==> config.mk <==
export PLATFORM = ihp-sg13g2
export DESIGN_NAME = light_sequencer
export DESIGN_NICKNAME = d
export VERILOG_FILES = /design/src/rtl/light_sequencer.sv
export SDC_FILE = /design/constraint.sdc
export NUM_CORES = 1
export LEC_CHECK = 0
export ABC_AREA = 1
export BUFFER_PORTS_ARGS = -buffer_cell sg13g2_buf_4
export CAP_MARGIN = 30
export CORE_AREA = 22 22 85 88
export CTS_BUF_LIST = sg13g2_buf_8
export CTS_CLUSTER_DIAMETER = 150
export DETAILED_ROUTE_END_ITERATION = 8
export DIE_AREA = 0 0 107 110
export GPL_ROUTABILITY_DRIVEN = 0
export PLACE_DENSITY = 0.58
export SETUP_SLACK_MARGIN = 0.1
export SYNTH_ARGS = -nofsm -noshare
export SYNTH_HDL_FRONTEND = slang
export SYNTH_SLANG_ARGS = --single-unit
==> constraint.sdc <==
create_clock -name clk -period 2.3 [get_ports clk]
set_clock_uncertainty 0.1 [all_clocks]
set_input_delay 0 -clock clk [delete_from_list [all_inputs] [get_ports clk]]
set_output_delay 0 -clock clk [all_outputs]
set_load 0.02 [all_outputs]
==> src/rtl/light_sequencer.sv <==
// Traffic-light phase sequencer: prescales clk into countdown ticks and steps GREEN/YELLOW/RED
// on the counter's last flag. Define LIGHT_NIGHT_FLASH_EN to enable the night flashing-yellow mode.
module light_sequencer #(
    parameter int pTICK_DIV   = 100,
    parameter int pDIV_WIDTH  = $clog2(pTICK_DIV),
    parameter int pINIT_WIDTH = 3
) (
    input  logic                   clk,
    input  logic                   rst_n,
    input  logic                   run,
    input  logic                   last,
    input  logic                   night,
    output logic                   cnt_en_o,
    output logic [pINIT_WIDTH-1:0] init_o,
    output logic [2:0]             lamp_o,
    output logic [1:0]             phase_o
);

    typedef enum logic [1:0] {
        GREEN  = 2'd0,
        YELLOW = 2'd1,
        RED    = 2'd2,
        FLASH  = 2'd3
    } state_t;

    localparam logic [pDIV_WIDTH-1:0] DIV_LAST = pDIV_WIDTH'(pTICK_DIV - 1);

    state_t                state;
    state_t                nxt;
    logic                  load;
    logic                  tick;
    logic [pDIV_WIDTH-1:0] div_cnt;

    function automatic state_t succ(input state_t s);
        case (s)
            GREEN:   succ = YELLOW;
            YELLOW:  succ = RED;
            default: succ = GREEN;
        endcase
    endfunction

    function automatic logic [2:0] lamp_of(input state_t s);
        case (s)
            GREEN:   lamp_of = 3'b001;
            YELLOW:  lamp_of = 3'b010;
            RED:     lamp_of = 3'b100;
            default: lamp_of = 3'b010;
        endcase
    endfunction

    function automatic logic [pINIT_WIDTH-1:0] onehot(input state_t s);
        onehot = '0;
        case (s)
            GREEN:   onehot[0] = 1'b1;
            YELLOW:  onehot[1] = 1'b1;
            RED:     onehot[2] = 1'b1;
            default: onehot = '0;
        endcase
    endfunction

    assign tick = run && (div_cnt == DIV_LAST);

`ifdef LIGHT_NIGHT_FLASH_EN
    // The counter must stay frozen while flashing; the internal tick still paces the blink.
    assign cnt_en_o = tick && (state != FLASH);
`else
    logic unused_night;
    assign unused_night = night;
    assign cnt_en_o     = tick;
`endif

    always_ff @(posedge clk or negedge rst_n) begin
        if (!rst_n) begin
            div_cnt <= '0;
        end else if (run) begin
            div_cnt <= (div_cnt == DIV_LAST) ? '0 : div_cnt + 1'b1;
        end
    end

    // Next state is only taken on a tick; load marks transitions that reload the counter.
    always_comb begin
        nxt  = state;
        load = 1'b0;
`ifdef LIGHT_NIGHT_FLASH_EN
        if (state == FLASH) begin
            if (!night) begin
                nxt  = RED;
                load = 1'b1;
            end
        end else if (night) begin
            nxt = FLASH;
        end else if (last) begin
            nxt  = succ(state);
            load = 1'b1;
        end
`else
        if (last) begin
            nxt  = succ(state);
            load = 1'b1;
        end
`endif
    end

    always_ff @(posedge clk or negedge rst_n) begin
        if (!rst_n) begin
            state   <= YELLOW;
            init_o  <= '0;
            lamp_o  <= 3'b010;
            phase_o <= 2'd1;
        end else begin
            init_o <= (tick && load) ? onehot(nxt) : '0;
            if (tick) begin
                state   <= nxt;
                phase_o <= nxt;
                if (nxt == FLASH) begin
                    lamp_o <= (state == FLASH) ? (lamp_o ^ 3'b010) : 3'b010;
                end else begin
                    lamp_o <= lamp_of(nxt);
                end
            end
        end
    end

endmodule
* Yosys cells after proc, flatten, opt, wreduce, memory -nomap -nowiden
Index checks and enable logic that the tools add are counted.
W data, S select, Z words.
** Storage, ports and cells
- Bits in registers :: 15
- Bits of input ports :: 5
- Output and inout port bits :: 9
- Logic and storage cells :: 30
** Operators by class
- Add/sub/neg operators :: 1
- Equal/unequal tests :: 7
- Mux-type cells :: 11
- Bitwise gates (word level) :: 1
- Reductions and logical operators :: 5
** Operator list (number)
- $mux W3 :: 3
- $add A7 B1 Y7 const B :: 1
- $eq A7 B7 Y1 const B :: 1
- $mux W7 :: 1
- $eq A2 B2 Y1 const B :: 3
- $pmux W3 S2 :: 1
- $eq A2 B1 Y1 const B :: 2
- $logic_not A2 Y1 :: 2
- $mux W1 :: 4
- $pmux W2 S2 :: 1
- $logic_and A1 B1 Y1 :: 2
- $mux W2 :: 1
- $ne A2 B2 Y1 const B :: 1
- $reduce_and A2 Y1 :: 1
- $not A1 Y1 :: 1

* Depth between registers and ports, before layout
Gate-level depths: netlist of run 1.
- Depth in word-level cells :: 6
- Depth in mapped cells :: 8
- Depth with buffers taken out :: 8

* Worst setup path after synthesis of run 1
Ideal clock, no wire load.
- Path kind :: register to register
- Start point :: register div_cnt[2]
- End point :: register state[1]
- Setup time :: 117 ps
- Data arrival time :: 620 ps
- Setup slack :: 1463 ps
- Cell stages (with the launch flop) :: 8
- Period minus slack after synthesis :: 837 ps
- Cells stage by stage :: dfrbpq_1 > nor2_2 > nand2_2 > inv_2 > nand2_2 > inv_2 > nand2_2 > nand2_1
** Between the ends
- Word-level cells in the longest chain between the ends :: 2
** Ends and longest elaborated chain
- start, declared :: RTL line 32 : logic [pDIV_WIDTH-1:0] div_cnt;
- start signal, assigned :: RTL line 76 : div_cnt <= (div_cnt == DIV_LAST) ? '0 : div_cnt + 1'b1;
- $eq A7 B7 Y1 :: RTL line 61 : assign tick = run && (div_cnt == DIV_LAST);
- $logic_and A1 B1 Y1 :: RTL line 61
- via cnt_en_o :: RTL line 13 : output logic cnt_en_o,
- end signal, assigned :: RTL line 113 : state <= nxt;
- end, declared :: RTL line 28 : state_t state;
The timed path passes the listed nets, and every way through them passes these cells.
A chain may end at the register's enable or synchronous reset.

* Final worst setup path of run 1
- Start point :: input run
- End point :: output cnt_en_o
** Between the ends
- Word-level cells in the longest chain between the ends :: 1
** Ends and longest elaborated chain
- start, declared :: RTL line 10 : input logic run,
- $logic_and A1 B1 Y1 :: RTL line 61
- end, declared :: RTL line 13
Every way passes these cells.

==> results of run 1 <==
[per-layer routing]
metal   GRT usage  vias up  share of wire
Metal1          -      324              -
Metal2     0.0764      235           0.55
Metal3     0.0452        2           0.44
Metal4          0        0         0.0061
Metal5          0        -              0
[synthesized netlist by cell type]
library cell and count:
xor2_1 1, inv_2 5, nor2b_2 1, xnor2_1 3, nand3b_1 1, nand2_2 8, nor3_1 1, dfrbpq_1 15
nor2_1 7, nor2_2 6, nand3_1 3, nand2b_1 1, nand4_1 1, nor3_2 1, nor2b_1 2, a21oi_1 3
nand2_1 21, inv_1 7
[cell families after synthesis]
group	synth area share
and+or+nand+nor	0.345
DFF	0.538
buffers and inverters	0.0544
xor gates and xnor gates	0.0425
AOI/OAI and AO/OA	0.0199
[area by class of cell]
class                   instances  area, sq um  share of cell area
inverters                      12         74.4              0.0432
repair buffers                 16          230               0.134
multi-input cells              60          557               0.324
clock buffers                   5          118              0.0686
flip-flops and latches         15          735               0.427
clock inverters                 1         5.44             0.00316
[power by group through the flow]
stage	registers (mW)	logic (mW)	clock network [mW]
floorplan	0.535	0.148	0
global placement	0.536	0.223	0
detailed placement	0.538	0.225	0
CTS	0.535	0.229	0.241
global route	0.541	0.249	0.255
finish	0.534	0.225	0.234
[registers in the layout, summed over array words and instances (netlist names)]
signal,flops
init_o,3
lamp_o,3
state,2
div_cnt,7
[worst max-delay path, cell delays in order]
cell	delay (ps)
dlygate4sd3_1	350
buf_4	100
nand2_2	70
nor2_2	70
nand2_2	140
inv_2	60
buf_4	100
[path summary, 6_finish.rpt]
check	from	endpoint	slack, ps	cells past startpoint
setup / recovery	run	cnt_en_o	1300	7
min in group asynchronous	rst_n	state[0]	350	2
max in group asynchronous	rst_n	lamp_o[0]	1460	3
hold / removal	lamp_o[1]	lamp_o[1]	190	2
setup reg to reg	div_cnt[0]	state[1]	1410	7
hold reg to reg	lamp_o[1]	lamp_o[1]	190	2
[per-stage QoR]
stage	worst slack, ps	util
2_1_floorplan	1460	-
3_3_place_gp	1400	0.383
3_5_place_dp	1410	0.383
4_1_cts	1290	0.426
5_1_grt	1250	0.426
6_report	1300	0.426
==> qor.yml, run 1 <==
postCtsHoldBufs: 3
rows: 17
netlist_area_sq_mm: 0.00137
mostFrequentLayoutCell: "nand2_1"
p_int_mw: 0.751
ys_ff_latch: 15
wl_metal4_um: 13
holdWs_ps: 192
fillers: 269
die_width_um: 107
vdd_ir_drop_max_uv: 2490
die_y_um: 110
worstMarginPinSlew_ps: 227
antenna_cells: 0
fanout_violations: 0
mostFrequentLayoutCells: "21 x nand2_1, 15 x dfrbpq_1, 12 x buf_4, 8 x inv_1, 8 x nand2_2"
clock_latency_ps: 140
hold_path.class: "flip-flop to flip-flop"
swShare: 0.243
hold_viol: 0
drtIter0Drc: 29
dieArea_sq_mm: 0.0118
instances_no_fill: 109
grt_pass1_vias: 566
cp-end-kind: "output port"
yosysSeqAreaShare: 0.538
setup_tns_ps: 0
ant_nets: 0
synthToLayoutAreaGrowth_pct: 25.9
placed_area_sq_mm: 0.00155
crit_arrival_ps: 900
cts_tree: "built"
antenna_found_initial: 0
worstSetupPathType: "primary input to output port"
critPathMaxFanout: 8
grt_first_pass_wirelength_um: 3410
pin_count: 14
wl_per_cell_um: 19.5
synth_top_area_share: 0.538
start_util: 0.338
final_nets: 115
clockBufferDepth: 2
vias_per_cell: 5.15
portBuffers: 12
grt_max_degree: 9
required_ps: 2200
netlist_top_cells_area: "dfrbpq_1 54%, nand2_1 11%, nand2_2 6.4%"
period_needed_ps: 999
power_frac_comb: 0.227
dp_hpwl_um: 1670
grt_overflow: 0
vias: 561
clock.fmax_ghz: 1.00
drc: 0
outcome: "complete, no violations"
yosysTopAreaCell: "dfrbpq_1"
drive_gt1_frac: 0.349
rsz0062_at_grt: "no"
drt-total-wl_um: 2120
synth_area_per_cell_sq_um: 15.7
setup_viol: 0
cts.sinks: 15
clockPowerShare: 0.235
wirelength_metal2_um: 1180
timing.slew.headroom: 0.909
core_area_sq_mm: 0.00404
dp_cells: 100
syn-num-nets: 92
p_leak_nw: 152
dr_wl_metal3_um: 931
cts_setup_buffers: 0
cts_max_level: 2
power_density_mw_per_mm2: 577
taps: 0
netSwitchingPower_mw: 0.242
yosysWarnings: 1
stdcell_area_sq_mm: 0.00172
synthDistinctLibCells: 18
grtUsageTotal: 0.0296
numCtsBuffers: 5
cap_viol_max_count: 0
synthCells: 87
cts_resized: 0
finalPower_mw: 0.993
clockRootBuffer: "buf_8"
dr.pass1.iters: 3
finalCritPeriodShare: 0.434
seq_power_share: 0.538
path_clk_slew_ps: 20
final_max_slew_viol_count: 0
startpoint_type: "primary input"
Note: power is estimated with default switching activity, not from simulation.
==> inputs of run 2 (changes only) <==
--- a/config.mk
+++ b/config.mk
@@ -14,7 +14,7 @@
 export DETAILED_ROUTE_END_ITERATION = 8
 export DIE_AREA = 0 0 107 110
 export GPL_ROUTABILITY_DRIVEN = 0
-export PLACE_DENSITY = 0.58
+export PLACE_DENSITY = 0.6
 export SETUP_SLACK_MARGIN = 0.1
 export SYNTH_ARGS = -nofsm -noshare
 export SYNTH_HDL_FRONTEND = slang
==> constraint.sdc (replaced) <==
create_clock -name clk -period 0.9 [get_ports clk]
set_clock_uncertainty 0.1 [all_clocks]
set_input_delay 0 -clock clk [delete_from_list [all_inputs] [get_ports clk]]
set_output_delay 0 -clock clk [all_outputs]
set_load 0.02 [all_outputs]
==> run 2 against run 1 <==
Against the previous run: the run now ends with hold timing, setup timing unresolved; die area stayed put; sequential power grew to 2.6 times the previous value; cell count increased by 16%; final area up 15%; critical path depth grew 1; wire length increased by 18%; total power grew to 2.8 times the previous value; via count grew 14%; largest power group unchanged.
==> qor.yml, run 2 (same netlist as run 1, synthesis figures left out) <==
finalPower_mw: 2.83
vias: 638
clock.fmax_ghz: 1.08
hold_viol: 1
drt-total-wl_um: 2510
dp_cells: 102
cap_viol_max_count: 0
worstSetupPathType: "flip-flop to output port"
top_regs: "div_cnt x7, init_o x3, lamp_o x3"
rrSetupSlack_ps: -20
startpoint_type: "flip-flop"
drc: 0
grt_pass1_vias: 640
top_register: "div_cnt"
grt_first_pass_wirelength_um: 4020
finalCritPeriodShare: 1.03
dp_hpwl_um: 1710
largest_reg_flops: 7
wirelength_metal2_um: 1490
antenna_found_initial: 0
rr_endpoint: "lamp_o[1]"
critPathMaxFanout: 5
holdWs_ps: -15.9
taps: 0
fanout_violations: 0
final_max_slew_viol_count: 0
fillers: 239
mostFrequentLayoutCells: "19 x nand2_2, 12 x buf_1, 11 x buf_4, 10 x nand2_1"
worstMarginPinSlew_ps: 133
vdd_ir_drop_max_uv: 24200
stdcell_area_sq_mm: 0.00198
clockRootBuffer: "buf_8"
cts.sinks: 15
vias_per_cell: 5.06
wl_metal4_um: 78
synthToLayoutAreaGrowth_pct: 45.0
drive_gt1_frac: 0.532
p_leak_nw: 144
grt_max_degree: 9
dieArea_sq_mm: 0.0118
die_y_um: 110
power_density_mw_per_mm2: 1430
hold_depth: 3
numCtsBuffers: 5
required_ps: 800
clockBufferDepth: 2
rows: 17
outcome: "finished, violations left"
clock_latency_ps: 140
dr_wl_metal3_um: 934
rsz0062_at_grt: "yes"
die_width_um: 107
placed_area_sq_mm: 0.00157
min-delay-start: "run"
wl_per_cell_um: 19.9
crit_start: "div_cnt[6]"
drtIter0Drc: 48
grtUsageTotal: 0.0331
antenna_cells: 0
hold_path.class: "primary input to flip-flop"
grt_overflow: 0
fin_ws_ps: -22.9
dr.pass1.iters: 4
start_util: 0.338
cts_max_level: 2
violations: "hold timing, setup timing"
setup_viol: 4
ant_nets: 0
pin_count: 14
core_area_sq_mm: 0.00404
worstReg2RegStart: "div_cnt[6]"
instances_no_fill: 126
crit_arrival_ps: 820
cp-end-kind: "output port"
min_to: "div_cnt[1]"
cts_tree: "built"
timing.slew.headroom: 0.947
reg2reg_depth: 9
portBuffers: 12
period_needed_ps: 923
mostFrequentLayoutCell: "nand2_2"
path_clk_slew_ps: 20
final_nets: 130
run 2: cell types whose count changed in the layout (fill, tap and decap cells not counted), moves of 3 or more:
cell / previous run / this run
buf_8: 5 / 8
dfrbpq_2: 0 / 7
nand2_1: 21 / 10
nand2_2: 8 / 19
dfrbpq_1: 15 / 8
buf_1: 1 / 12
run 2: stage by stage:
stage | util | TNS [ps] | worst slack (ps)
floorplan | - | 0 | 91.3
global placement | 0.388 | 0 | 20.8
detailed placement | 0.388 | -16.3 | -16.3
CTS | 0.450 | 0 | 1.39
global route | 0.490 | -350 | -63.2
finish | 0.490 | -61.3 | -22.9
run 2: cell type report:
class                   count  area [sq um]  share of cell area
clock buffers               5           118              0.0595
clock inverters             3          16.3             0.00824
inverters                  12          81.6              0.0412
multi-input cells          60           626               0.316
flip-flops and latches     15           748               0.377
repair buffers             31           392               0.198
run 2: routing by layer:
| layer | track usage | share of wire | vias to the layer above |
|---|---|---|---|
| Metal3 | 0.0439 | 0.37 | 11 |
| Metal2 | 0.0940 | 0.60 | 273 |
| Metal5 | 0 | 0 | - |
| Metal4 | 0 | 0.031 | 0 |
| Metal1 | - | - | 354 |
run 2: report_power, final:
part           switching [mW]  internal [mW]
Combinational           0.399          0.430
Sequential              0.128           1.26
Clock                   0.194          0.418
Total                   0.721           2.11
run 2: how the worst max path moves through the flow:
stage / endpoint / slack [ps] / cells past startpoint
floorplan: state[1] / 90 / 7
global placement: init_o[0] / 20 / 4
detailed placement: init_o[0] / -20 / 5
CTS: div_cnt[6] / 1 / 8
global route: cnt_en_o / -60 / 8
finish: cnt_en_o / -20 / 8
run 2: timing repair:
item / 4_1_cts / 5_1_grt
setup endpoints to repair: 14 / 14
gates resized for setup: 11 / 17
setup buffers: 6 / 6
hold buffers: 2 / 2
hold endpoints to repair: 12 / 3
pin swaps: 9 / 13
run 2: worst max-delay path, cell delays in order (launching register included):
cell and delay (ps):
dfrbpq_2 190, inv_2 30, nor2_2 90, nand2_2 60, inv_2 40, nand2_2 80, buf_8 110, inv_4 30
buf_8 70
==> inputs of run 3 (changes only) <==
--- a/config.mk
+++ b/config.mk
@@ -5,7 +5,6 @@
 export SDC_FILE = /design/constraint.sdc
 export NUM_CORES = 1
 export LEC_CHECK = 0
-export ABC_AREA = 1
 export BUFFER_PORTS_ARGS = -buffer_cell sg13g2_buf_4
 export CAP_MARGIN = 30
 export CORE_AREA = 22 22 85 88
@@ -14,8 +13,9 @@
 export DETAILED_ROUTE_END_ITERATION = 8
 export DIE_AREA = 0 0 107 110
 export GPL_ROUTABILITY_DRIVEN = 0
-export PLACE_DENSITY = 0.6
+export PLACE_DENSITY = 0.58
 export SETUP_SLACK_MARGIN = 0.1
+export SKIP_LAST_GASP = 1
 export SYNTH_ARGS = -nofsm -noshare
 export SYNTH_HDL_FRONTEND = slang
 export SYNTH_SLANG_ARGS = --single-unit
==> run 3 against run 2 <==
Against the previous run: wire length down 1.3%; critical path depth down 2; non-clock buffer count is 12 higher; sequential cell count stayed put; largest power group unchanged; synthesized cell count decreased by 16%; fmax shrank 11%; final area fell by 3.3%; the run ends with setup timing unresolved; cell count decreased by 3.2%; global-route usage about the same; total power shrank 24%; worst hold slack improved by 18 ps.
==> qor.yml, run 3 <==
fin_ws_ps: -138
yosysMostFrequentCell: "dfrbpq_1"
worstSetupPathType: "flip-flop to flip-flop"
dp_cells: 104
largest_reg_flops: 7
holdWs_ps: 1.63
drive_gt1_frac: 0.303
synthToLayoutAreaGrowth_pct: 45.5
power_density_mw_per_mm2: 1120
postLayoutCoreUtil: 0.474
syn-num-nets: 78
synth_area_per_cell_sq_um: 18.0
timing.slew.headroom: 0.942
required_ps: 810
yosysSeqAreaShare: 0.558
period_needed_ps: 1040
pre_cts_ws_ps: -163
ys_ff_latch: 15
drt-total-wl_um: 2470
mostFrequentLayoutCells: "20 x buf_1, 12 x dfrbpq_1, 11 x buf_4, 8 x buf_8"
instances_no_fill: 122
violations: "setup timing"
crit_arrival_ps: 950
grt_max_degree: 9
top_layer_used: "Metal4"
setup_viol: 14
clockBufferDepth: 2
yosysWarnings: 1
synthTopCellsByCount: "15 x dfrbpq_1, 8 x nand2_1, 6 x nand3_1, 5 x inv_1, 5 x nor3_1"
final_nets: 127
finalPower_mw: 2.14
ant_nets: 0
synthCells: 73
grt_overflow: 0
vias_per_cell: 5.68
grt_pass1_vias: 686
cap_viol_max_count: 0
vias: 693
wl_per_cell_um: 20.3
taps: 0
drc: 0
die_y_um: 110
dieArea_sq_mm: 0.0118
top_register: "div_cnt"
clock_latency_ps: 140
netlist_top_cells_area: "dfrbpq_1 56%, nand2_1 4.4%, nand3_1 4.1%"
fanout_violations: 0
dp_hpwl_um: 1820
cts_tree: "built"
numCtsBuffers: 5
synth_top_area_share: 0.558
final_max_slew_viol_count: 0
p_leak_nw: 144
path_clk_slew_ps: 20
hold_path.class: "primary input to flip-flop"
cts.sinks: 15
pin_count: 14
clockRootBuffer: "buf_8"
placed_area_sq_mm: 0.00163
portBuffers: 12
startpoint_type: "flip-flop"
setup_tns_ps: -1280
cts_max_level: 2
stdcell_area_sq_mm: 0.00192
critPathMaxFanout: 5
clock.fmax_ghz: 0.963
wirelength_metal2_um: 1260
drtIter0Drc: 41
finalCritPeriodShare: 1.15
dr.pass1.iters: 4
die_width_um: 107
netlist_area_sq_mm: 0.00132
core_area_sq_mm: 0.00404
antenna_cells: 0
synthDistinctLibCells: 24
worstMarginPinSlew_ps: 145
rrSetupSlack_ps: -140
top_regs: "div_cnt x7, init_o x3, lamp_o x3"
wl_metal4_um: 88
grtUsageTotal: 0.0326
antenna_found_initial: 0
hold_viol: 0
dr_wl_metal3_um: 1130
yosysTopAreaCell: "dfrbpq_1"
start_util: 0.326
outcome: "finished, violations left"
rsz0062_at_grt: "yes"
cp-end-kind: "flip-flop"
vdd_ir_drop_max_uv: 12000
rows: 17
grt_first_pass_wirelength_um: 4030
synthFlopType: "dfrbpq_1"
mostFrequentLayoutCell: "buf_1"
-- run 3: per-layer routing --
metal,vias up,GRT usage
Metal2,310,0.0760
Metal4,0,0
Metal3,22,0.0564
Metal1,361,-
Metal5,-,0
-- run 3: logic make-up after synthesis --
kind of cell / Yosys count / share of synthesized area
AO/OA/AOI/OAI: 10 / 0.0785
XOR/XNOR: 4 / 0.0441
buffers and inverters: 6 / 0.0386
flip-flops: 15 / 0.558
multiplexers: 1 / 0.0138
AND/OR/NAND/NOR: 37 / 0.267
-- run 3: final cells by class --
type | count | area, sq um
clock buffer | 5 | 118
fill | 247 | 2120
sequential | 15 | 740
timing repair buffer | 43 | 472
clock inverter | 2 | 10.9
multi-input combinational | 52 | 548
inverter | 5 | 27.2
-- run 3: power breakdown --
group          switching (mW)  internal (mW)
combinational           0.205          0.214
clock                   0.200          0.415
sequential             0.0350           1.07
total                   0.440           1.70
-- run 3: worst paths after layout --
| kind | from | end | depth (start not counted) |
|---|---|---|---|
| worst max register to register | div_cnt[0] | div_cnt[4] | 6 |
| worst max-delay path | div_cnt[0] | div_cnt[4] | 6 |
| worst min register to register | lamp_o[1] | lamp_o[1] | 2 |
| worst min-delay path | last | lamp_o[0] | 3 |
| max in group asynchronous | rst_n | init_o[0] | 3 |
| min in group asynchronous | rst_n | lamp_o[1] | 2 |
-- run 3: critical path, cell delays in order (launching register included) --
cell and delay (ps):
dfrbpq_2 180, buf_1 80, buf_8 80, and3_2 170, buf_1 80, nand3_1 100
xnor2_1 130
-- run 3: repair_timing --
| item | 4_1_cts | 5_1_grt |
|---|---|---|
| setup buffers | 6 | 3 |
| hold endpoints to repair | 8 | 0 |
| endpoints found under the setup margin | 14 | 14 |
| pin swaps | 5 | 5 |
| resized for setup | 6 | 5 |
| hold buffers | 2 | 0 |
